### src/rtl/pc_gen.sv
// Program-counter generator: start-up from IDLE, sequential/branch/flush PC
// selection, WFI sleep and debug halt, plus a fetch counter for status.
module pc_gen #(
  parameter logic [31:0] RESET_PC = 32'h0000_0000
) (
  input  logic        clk,
  input  logic        rst,
  input  logic        start_pc,
  input  logic [31:0] start_addr,
  input  logic [5:0]  stall,
  input  logic        flush,
  input  logic [31:0] flush_target,
  input  logic        branch_flag,
  input  logic [31:0] branch_target,
  input  logic        is_wfi,
  input  logic        wfi_wake,
  input  logic        halt_req,
  output logic [31:0] pc,
  output logic        ce,
  output logic        pc_invalid,
  output logic [1:0]  pc_state,
  output logic [31:0] fetch_cnt
);

  localparam logic [1:0] IDLE = 2'b00;
  localparam logic [1:0] RUN  = 2'b01;
  localparam logic [1:0] WFI  = 2'b10;
  localparam logic [1:0] HALT = 2'b11;

  logic [31:0] pc_q, pc_d;
  logic        ce_q, ce_d;
  logic [1:0]  state_q, state_d;
  logic [31:0] cnt_q, cnt_d;

  // NOTE: every next-state signal takes its hold value first, so no path
  // through the case below can leave one unassigned and infer a latch.
  always_comb begin
    pc_d    = pc_q;
    ce_d    = ce_q;
    state_d = state_q;

    case (state_q)
      IDLE: begin
        ce_d = 1'b0;
        if (start_pc) begin
          state_d = RUN;
          pc_d    = start_addr;
          ce_d    = 1'b1;
        end
      end

      RUN: begin
        ce_d = 1'b1;
        if (halt_req) begin
          state_d = HALT;
          ce_d    = 1'b0;
        end else if (flush) begin
          pc_d = flush_target;
        end else if (stall[0]) begin
          // ID re-presents branch/WFI once the stall lifts.
          pc_d = pc_q;
        end else if (is_wfi) begin
          state_d = WFI;
          ce_d    = 1'b0;
        end else if (branch_flag) begin
          pc_d = branch_target;
        end else begin
          pc_d = pc_q + 32'd4;
        end
      end

      WFI: begin
        ce_d = 1'b0;
        if (flush) begin
          state_d = RUN;
          pc_d    = flush_target;
          ce_d    = 1'b1;
        end else if (wfi_wake) begin
          state_d = RUN;
          ce_d    = 1'b1;
        end else if (halt_req) begin
          state_d = HALT;
        end
      end

      default: begin  // HALT
        ce_d = 1'b0;
        if (flush) pc_d = flush_target;
        if (!halt_req) begin
          state_d = RUN;
          ce_d    = 1'b1;
        end
      end
    endcase
  end

  // A fetch is issued in any cycle the enable is up and the PC stage is not stalled.
  always_comb begin
    cnt_d = cnt_q;
    if (ce_q && !stall[0]) cnt_d = cnt_q + 32'd1;
  end

  // NOTE: sequential state uses non-blocking assignments so every register
  // samples the pre-edge values regardless of statement order.
  always_ff @(posedge clk) begin
    if (!rst) begin
      pc_q    <= RESET_PC;
      ce_q    <= 1'b0;
      state_q <= IDLE;
      cnt_q   <= 32'd0;
    end else begin
      pc_q    <= pc_d;
      ce_q    <= ce_d;
      state_q <= state_d;
      cnt_q   <= cnt_d;
    end
  end

  assign pc         = pc_q;
  assign ce         = ce_q;
  assign pc_state   = state_q;
  assign fetch_cnt  = cnt_q;
  assign pc_invalid = ce_q & (pc_q[1:0] != 2'b00);

endmodule

### config.mk
export PLATFORM = ihp-sg13g2
export DESIGN_NAME = pc_gen
export DESIGN_NICKNAME = d
export VERILOG_FILES = /design/src/rtl/pc_gen.sv
export SDC_FILE = /design/constraint.sdc
export NUM_CORES = 1
export LEC_CHECK = 0
export BUFFER_PORTS_ARGS = -buffer_cell sg13g2_buf_4
export CAP_MARGIN = 10
export CORE_ASPECT_RATIO = 0.8
export CORE_UTILIZATION = 23
export DETAILED_ROUTE_END_ITERATION = 10
export PLACE_DENSITY = 0.51
export SYNTH_ARGS = -nofsm -noshare
export SYNTH_HDL_FRONTEND = slang
export SYNTH_SLANG_ARGS = --single-unit
### constraint.sdc
create_clock -name clk -period 2 [get_ports clk]
set_input_delay 0.4 -clock clk [delete_from_list [all_inputs] [get_ports clk]]
set_output_delay 0.4 -clock clk [all_outputs]
set_load 0.1 [all_outputs]
# After elaboration in Yosys (flattened, before gate mapping)
# Index checks and enable logic that the tools add are counted.
# op_classes
add_sub_neg,2
n_eq_ne,11
muxes,27
bitwise,1
n_reduce_logical,7
# op_table
cell,n
$mux 32,7
$pmux 32 s2,1
$add 32x1->32 const B,1
$add 32x3->32 const B,1
$mux 2,9
$ne 3x3->1 const B,5
$mux 1,8
$pmux 2 s3,1
$reduce_and 6->1,1
$reduce_and 5->1,1
$ne 2x2->1 const B,2
$ne 4x1->1 const B,1
$ne 4x4->1 const B,1
$pmux 1 s3,1
$reduce_bool 3->1,1
$eq 2x1->1 const B,1
$eq 2x2->1 const B,1
$logic_not 2->1,1
$reduce_bool 2->1,1
$and 1x1->1,1
$logic_and 1x1->1,1
$logic_not 1->1,1
# word_totals
reg_bits,67
output_inout_bits,68
elab_cells,52

# Logic depth before layout (Yosys ltp)
# Gate-level depths: netlist of run 1.
# depth
ltp_word,7
mapped_depth,9

# Least setup slack after synthesis of run 1
# OpenSTA, ideal clock, no wires.
# synth_timing
path_type,reg-to-reg
start,"register cnt_q[0], in the netlist fetch_cnt[0]"
end,"register cnt_q[17], in the netlist fetch_cnt[17]"
setup_time_ps,122
t_arrival_ps,1641
t_required_ps,1878
path_slack_ps,237
path_stages_with_launch,8
period_less_slack_ps,1763
cell_sequence,dfrbpq_1 nand3_1 nor4_2 and4_1 buf_8 nand4_1 xor2_1 nor2_2
# synth_via
elab_chain_cells,1
# synth_lines
item,line,text
"start, declared",33,"logic [31:0] cnt_q, cnt_d;"
"start signal, assigned",115,cnt_q <= cnt_d;
$add 32x1->32,100,if (ce_q && !stall[0]) cnt_d = cnt_q + 32'd1;
# No other way between the ends.
# A chain may end at the register's enable or synchronous reset.

# Final worst setup path of run 1
# layout_timing
start,"register cnt_q[6], in the netlist fetch_cnt[6]"
end,"register cnt_q[17], in the netlist fetch_cnt[17]"
# The elaborated chain is that of the path after synthesis.

==> impl_metrics.py, run 1 <==
metrics = {
    "clocking": {
        "numCtsBuffers": 17,
        "cts_resized": 0,
        "tritoncts": "done",
        "hold_buffers": 0,
        "clk_latency_ns": 0.30,
        "cts_buffer_depth": 2,
        "clock-sinks": 67,
        "cts_setup_buffers": 0,
        "cts.clk_slew.worst_paths_ns": 0.03,
        "htree_levels": 4,
        "cts_root_buf": "buf_8",
    },
    "synth": {
        "ys_ff_latch": 67,
        "yosysWarningCount": 1,
        "syn-mean-instance-area_um2": 13.9,
        "synth_cell_types": 32,
        "syn_area_mm2": 0.00838,
        "synthFlopType": "dfrbpq_1",
        "postSynthCellCount": 604,
        "yosysSeqAreaShare_pct": 39.2,
    },
    "route": {
        "wl_mm": 27.1,
        "wl_per_cell_um": 30.6,
        "firstDrtPassIters": 4,
        "final_antenna_net_count": 0,
        "drc": 0,
        "drt-initial-drc-count": 251,
        "vias": 4963,
        "vias_per_cell": 5.61,
    },
    "worst_setup_path": {
        "cp-end-kind": "register",
        "crit_fanout": 6,
        "r2r_cells": 6,
        "regToRegSetupSlack_ns": 0.40,
        "r2r_end": "fetch_cnt[17]",
        "r2r_start": "fetch_cnt[6]",
        "critPathKind": "reg -> reg",
        "cp.required_ns": 2.18,
        "endpoint": "fetch_cnt[17]",
        "arrival_ns": 1.78,
        "cp-startpoint": "fetch_cnt[6]",
        "start_kind": "register",
    },
    "finish": {
        "final_core_util_pct": 34.6,
        "area_delta_synth_final_pct": 46.2,
        "nNetsFinal": 983,
        "n_antenna_cell": 0,
        "drive_above_1_share_pct": 22.6,
        "stdcell_count": 884,
    },
    "timing": {
        "drv_fanout": 1,
        "tightestPinTransition_ns": 0.482,
        "drv_slew": 0,
        "post-route-min-period_ns": 1.60,
        "finalCritPeriodShare_pct": 79.9,
        "maxSlewHeadroom_pct": 80.8,
        "hold_violations": 0,
        "rsz0062_at_grt": "no",
        "fmax_mhz": 626,
        "tns_ns": 0,
        "finClkSkew_ns": 0.00344,
        "finalSetupViolCount": 0,
    },
    "global_route": {
        "grt_pass1_vias": 5290,
        "antenna_found_initial": 0,
        "grt_pass1_wl_mm": 39.8,
        "track_usage_pct": 7.07,
        "overflow": 0,
        "grt_max_degree": 17,
    },
    "floorplanning": {
        "num_tap_cells": 0,
        "die_y_um": 206,
        "die_area_mm2": 0.0511,
        "die_w_um": 248,
        "core_mm2": 0.0354,
        "row_count": 44,
        "io_pins": 178,
        "start_util_pct": 23.6,
    },
    "power": {
        "p_per_area_mw_per_mm2": 385,
        "vdd_drop_max_mv": 11.2,
        "total_leakage_power_nw": 1520,
    },
    "outcome": {
        "violations": "max-fanout violations",
        "outcome": "finished with violations",
    },
    "placed_design": {
        "numPortBuffers": 172,
        "dp_hpwl_mm": 22.5,
        "placedCellCount": 854,
        "gp_congestion": 0.502,
    },
    "hold_path": {
        "hp-class": "reg -> reg",
    },
    "job": {
        "drv_cap": 0,
    },
}
[where the power goes]
part	internal [mW]	total, mW	switching, mW
combinational	0.335	0.970	0.634
sequential	1.93	2.01	0.0784
clock	1.22	1.74	0.525
total	3.48	4.72	1.24
[layer usage]
metal	part of all wire [%]	routed length (um)	global-route usage, %	vias up
Metal1	-	-	-	2669
Metal3	48	13000	12.3	62
Metal5	0	0	0	-
Metal2	50	13700	16.3	2232
Metal4	1.7	454	0	0
[worst min-delay path by stage]
stage / start / end / slack [ns] / cells past startpoint
2_1_floorplan: start_pc / pc_state[1] / 0.54 / 2
3_3_place_gp: pc[27] / pc[27] / 0.30 / 2
3_5_place_dp: pc[23] / pc[23] / 0.31 / 2
4_1_cts: start_pc / pc_state[1] / 0.31 / 3
5_1_grt: branch_target[2] / pc[2] / 0.31 / 3
6_report: pc[27] / pc[27] / 0.32 / 2
[critical path: stages, from the launching register on]
cell,delay [ns]
dfrbpq_1,0.24
nand4_1,0.22
nor4_2,0.36
and4_1,0.32
nand4_1,0.16
xor2_1,0.13
nor2_2,0.05
[layout by cell type (no fill, tap or decap), types with 13 or more instances in the layout]
master,count
buf_1,52
buf_16,16
nand2b_1,18
buf_4,172
tiehi,67
inv_1,38
nor2b_1,13
o21ai_1,63
xor2_1,20
a21oi_1,36
nor2_1,71
nand3_1,36
nand2_1,44
dfrbpq_1,67
xnor2_1,18
a221oi_1,19
nand4_1,18
a22oi_1,30
[cells in the mapped netlist (10+ instances only)]
| library cell | instances | area (um2) |
|---|---|---|
| nor2_1 | 71 | 515 |
| dfrbpq_1 | 67 | 3280 |
| o21ai_1 | 63 | 572 |
| nand2_1 | 44 | 319 |
| a21oi_1 | 36 | 327 |
| nand3_1 | 36 | 327 |
| buf_1 | 35 | 254 |
| a22oi_1 | 30 | 325 |
| inv_1 | 25 | 136 |
| xor2_1 | 20 | 290 |
| a221oi_1 | 19 | 276 |
| nand2b_1 | 18 | 163 |
| nand4_1 | 18 | 196 |
| xnor2_1 | 18 | 261 |
| nor2b_1 | 13 | 118 |
| a21o_1 | 12 | 152 |
| and2_1 | 12 | 109 |
| nor3_1 | 12 | 109 |
| buf_2 | 10 | 90.7 |
| or2_1 | 10 | 90.7 |
[logic make-up (layout without fill, tap and decap cells)]
kind of cell,Yosys count,in the layout,synth area share [%]
flip-flops,67,67,39.2
XOR/XNOR,38,38,6.58
other,1,67,0.0866
buffers and inverters,71,285,6.02
AO/OA/AOI/OAI,160,160,19.7
AND/OR/NAND/NOR,266,266,28.2
multiplexers,1,1,0.216
[area by class of cell]
class | count | area, um2
Fill cell | 2377 | 23200
Tie cell | 67 | 486
Timing Repair Buffer | 230 | 2940
Sequential cell | 67 | 3280
Multi-Input combinational cell | 465 | 4590
Clock buffer | 17 | 749
Inverter | 25 | 136
Clock inverter | 13 | 70.8
[registers in the layout (all words and copies together) (netlist names)]
signal,cells
pc_state,2
pc,32
ce,1
fetch_cnt,32
[through the flow]
step / setup slack (ns) / hold WS (ns) / power, mW / cell area [um2]
after global routing: 0.225 / 0.314 / 4.91 / 12300
after CTS: 0.358 / 0.307 / 4.77 / 12300
after global placement: 0.253 / 0.304 / 3.00 / 11400
after floorplan: 0.237 / 0.541 / 2.61 / 8860
final: 0.401 / 0.318 / 4.72 / 12300
after detailed placement: 0.248 / 0.305 / 3.00 / 11400
Note: power is estimated with default switching activity, not from simulation.
==> inputs of run 2 (changes only) <==
Settings changed: PLACE_DENSITY 0.51 to 0.52.
Clock period 2 ns to 1.4 ns, I/O delays scaled along.
==> run 2 against run 1 <==
Compared with the run above:
- the run still ends with max-fanout violations unresolved
- core utilization increased by 2.1 points
- combinational power increased by 54%
- via count increased by 4.5%
- critical path type unchanged
- largest power group unchanged
- routed wire length increased by 2.1%
==> impl_metrics.py, run 2 (synthesis gave the netlist of run 1 again) <==
metrics = {
    "placed_design": {
        "place_area_mm2": 0.0120,
        "gp_congestion": 0.499,
        "numPortBuffers": 172,
        "dp_hpwl_mm": 23.2,
    },
    "clocking": {
        "tritoncts": "done",
        "htree_levels": 4,
        "clk_latency_ns": 0.29,
        "cts.clk_slew.worst_paths_ns": 0.03,
        "clock-sinks": 67,
        "cts_root_buf": "buf_8",
        "hold_buffers": 0,
        "cts_buffer_depth": 2,
        "numCtsBuffers": 17,
    },
    "timing": {
        "rsz0062_at_grt": "yes",
        "hold_violations": 0,
        "post-route-min-period_ns": 1.34,
        "finalCritPeriodShare_pct": 95.6,
        "fmax_mhz": 747,
        "tns_ns": 0,
        "drv_fanout": 1,
        "finClkSkew_ns": 0.00405,
        "finalSetupViolCount": 0,
        "maxSlewHeadroom_pct": 89.9,
        "drv_slew": 0,
        "tightestPinTransition_ns": 0.253,
    },
    "global_route": {
        "overflow": 0,
        "grt_pass1_wl_mm": 40.8,
        "grt_max_degree": 17,
        "track_usage_pct": 7.17,
        "grt_pass1_vias": 5626,
        "antenna_found_initial": 0,
    },
    "worst_setup_path": {
        "critPathKind": "reg -> reg",
        "cp.required_ns": 1.58,
        "start_kind": "register",
        "arrival_ns": 1.51,
        "cp-end-kind": "register",
        "crit_fanout": 5,
    },
    "route": {
        "wl_per_cell_um": 29.1,
        "drt-initial-drc-count": 165,
        "drc": 0,
        "firstDrtPassIters": 4,
        "vias": 5186,
        "wl_mm": 27.6,
        "vias_per_cell": 5.46,
        "final_antenna_net_count": 0,
    },
    "finish": {
        "regArea_mm2": 0.00336,
        "multiInputGateArea_mm2": 0.00463,
        "fillCellCount": 2352,
        "n_antenna_cell": 0,
        "area_delta_synth_final_pct": 55.0,
        "final_area_mm2": 0.0130,
        "drive_above_1_share_pct": 29.5,
        "mostFrequentLayoutCells": "buf_4 (175), buf_1 (89), nor2_1 (70), tiehi (67), o21ai_1 (63)",
        "nNetsFinal": 1046,
        "final_common_cell": "buf_4",
    },
    "floorplanning": {
        "die_w_um": 248,
        "num_tap_cells": 0,
        "die_area_mm2": 0.0511,
        "row_count": 44,
        "die_y_um": 206,
        "core_mm2": 0.0354,
        "start_util_pct": 23.6,
        "io_pins": 178,
    },
    "hold_path": {
        "hp-class": "in -> reg",
    },
    "outcome": {
        "outcome": "finished with violations",
        "violations": "max-fanout violations",
    },
    "power": {
        "p_per_area_mw_per_mm2": 530,
        "vdd_drop_max_mv": 5.77,
        "total_leakage_power_nw": 1480,
    },
    "job": {
        "drv_cap": 0,
    },
}
## run 2: changes by cell type in the layout (fill, tap and decap cells not counted), sizes merged
cell	previous run	this run
buf	247	312
## run 2: through the flow
| step | power, mW | worst slack (ns) | std cells | hold slack, ns | util (%) |
|---|---|---|---|---|---|
| 2_1_floorplan | 3.75 | -0.137 | 670 | 0.421 | - |
| 3_3_place_gp | 4.38 | -0.0730 | 906 | 0.308 | 34.0 |
| 3_5_place_dp | 4.38 | -0.0560 | 906 | 0.306 | 34.0 |
| 4_1_cts | 6.96 | 0.0175 | 938 | 0.178 | 36.3 |
| 5_1_grt | 7.18 | -0.0638 | 949 | 0.182 | 36.7 |
| 6_report | 6.88 | 0.0610 | 949 | 0.190 | 36.7 |
## run 2: area by class of cell
cell class                      instances  share of cell area (%)
Clock buffer                           19                    5.88
Multi-Input combinational cell        465                    35.7
Clock inverter                         13                   0.545
Sequential cell                        67                    25.9
Inverter                               25                    1.05
Timing Repair Buffer                  293                    27.2
Tie cell                               67                    3.74
## run 2: worst max-delay path, cell delays in order, from the launching register on
cell and delay [ns]:
dfrbpq_2 0.18, nand4_1 0.11, buf_2 0.11, nor4_2 0.13
buf_2 0.13, and4_2 0.23, nand4_1 0.15, xor2_1 0.14
nor2_2 0.05
## run 2: final timing paths
| path | slack [ns] | to | cells past startpoint | start |
|---|---|---|---|---|
| worst max-delay path | 0.06 | fetch_cnt[17] | 8 | fetch_cnt[9] |
| worst min-delay path | 0.19 | pc_state[1] | 3 | rst |
| worst max register to register | 0.06 | fetch_cnt[17] | 8 | fetch_cnt[9] |
| worst min register to register | 0.31 | pc[23] | 2 | pc[23] |
## run 2: metal layers
layer | vias up | part of all wire (%) | track usage [%] | wire, um
Metal1 | 2795 | - | - | -
Metal5 | - | 0.014 | 0 | 4
Metal2 | 2341 | 52 | 16.4 | 14300
Metal4 | 2 | 0.58 | 0.0257 | 161
Metal3 | 48 | 47 | 12.6 | 13100
## run 2: power by group
group	internal (mW)	switching, mW
combinational	0.547	0.945
clock	1.75	0.764
sequential	2.78	0.0924
total	5.08	1.80
## run 2: what timing repair did
action,in CTS,in global routing
endpoints found under the hold margin,0,0
endpoints found under the setup margin,0,26
setup buffers,0,11
gates resized for setup,0,13
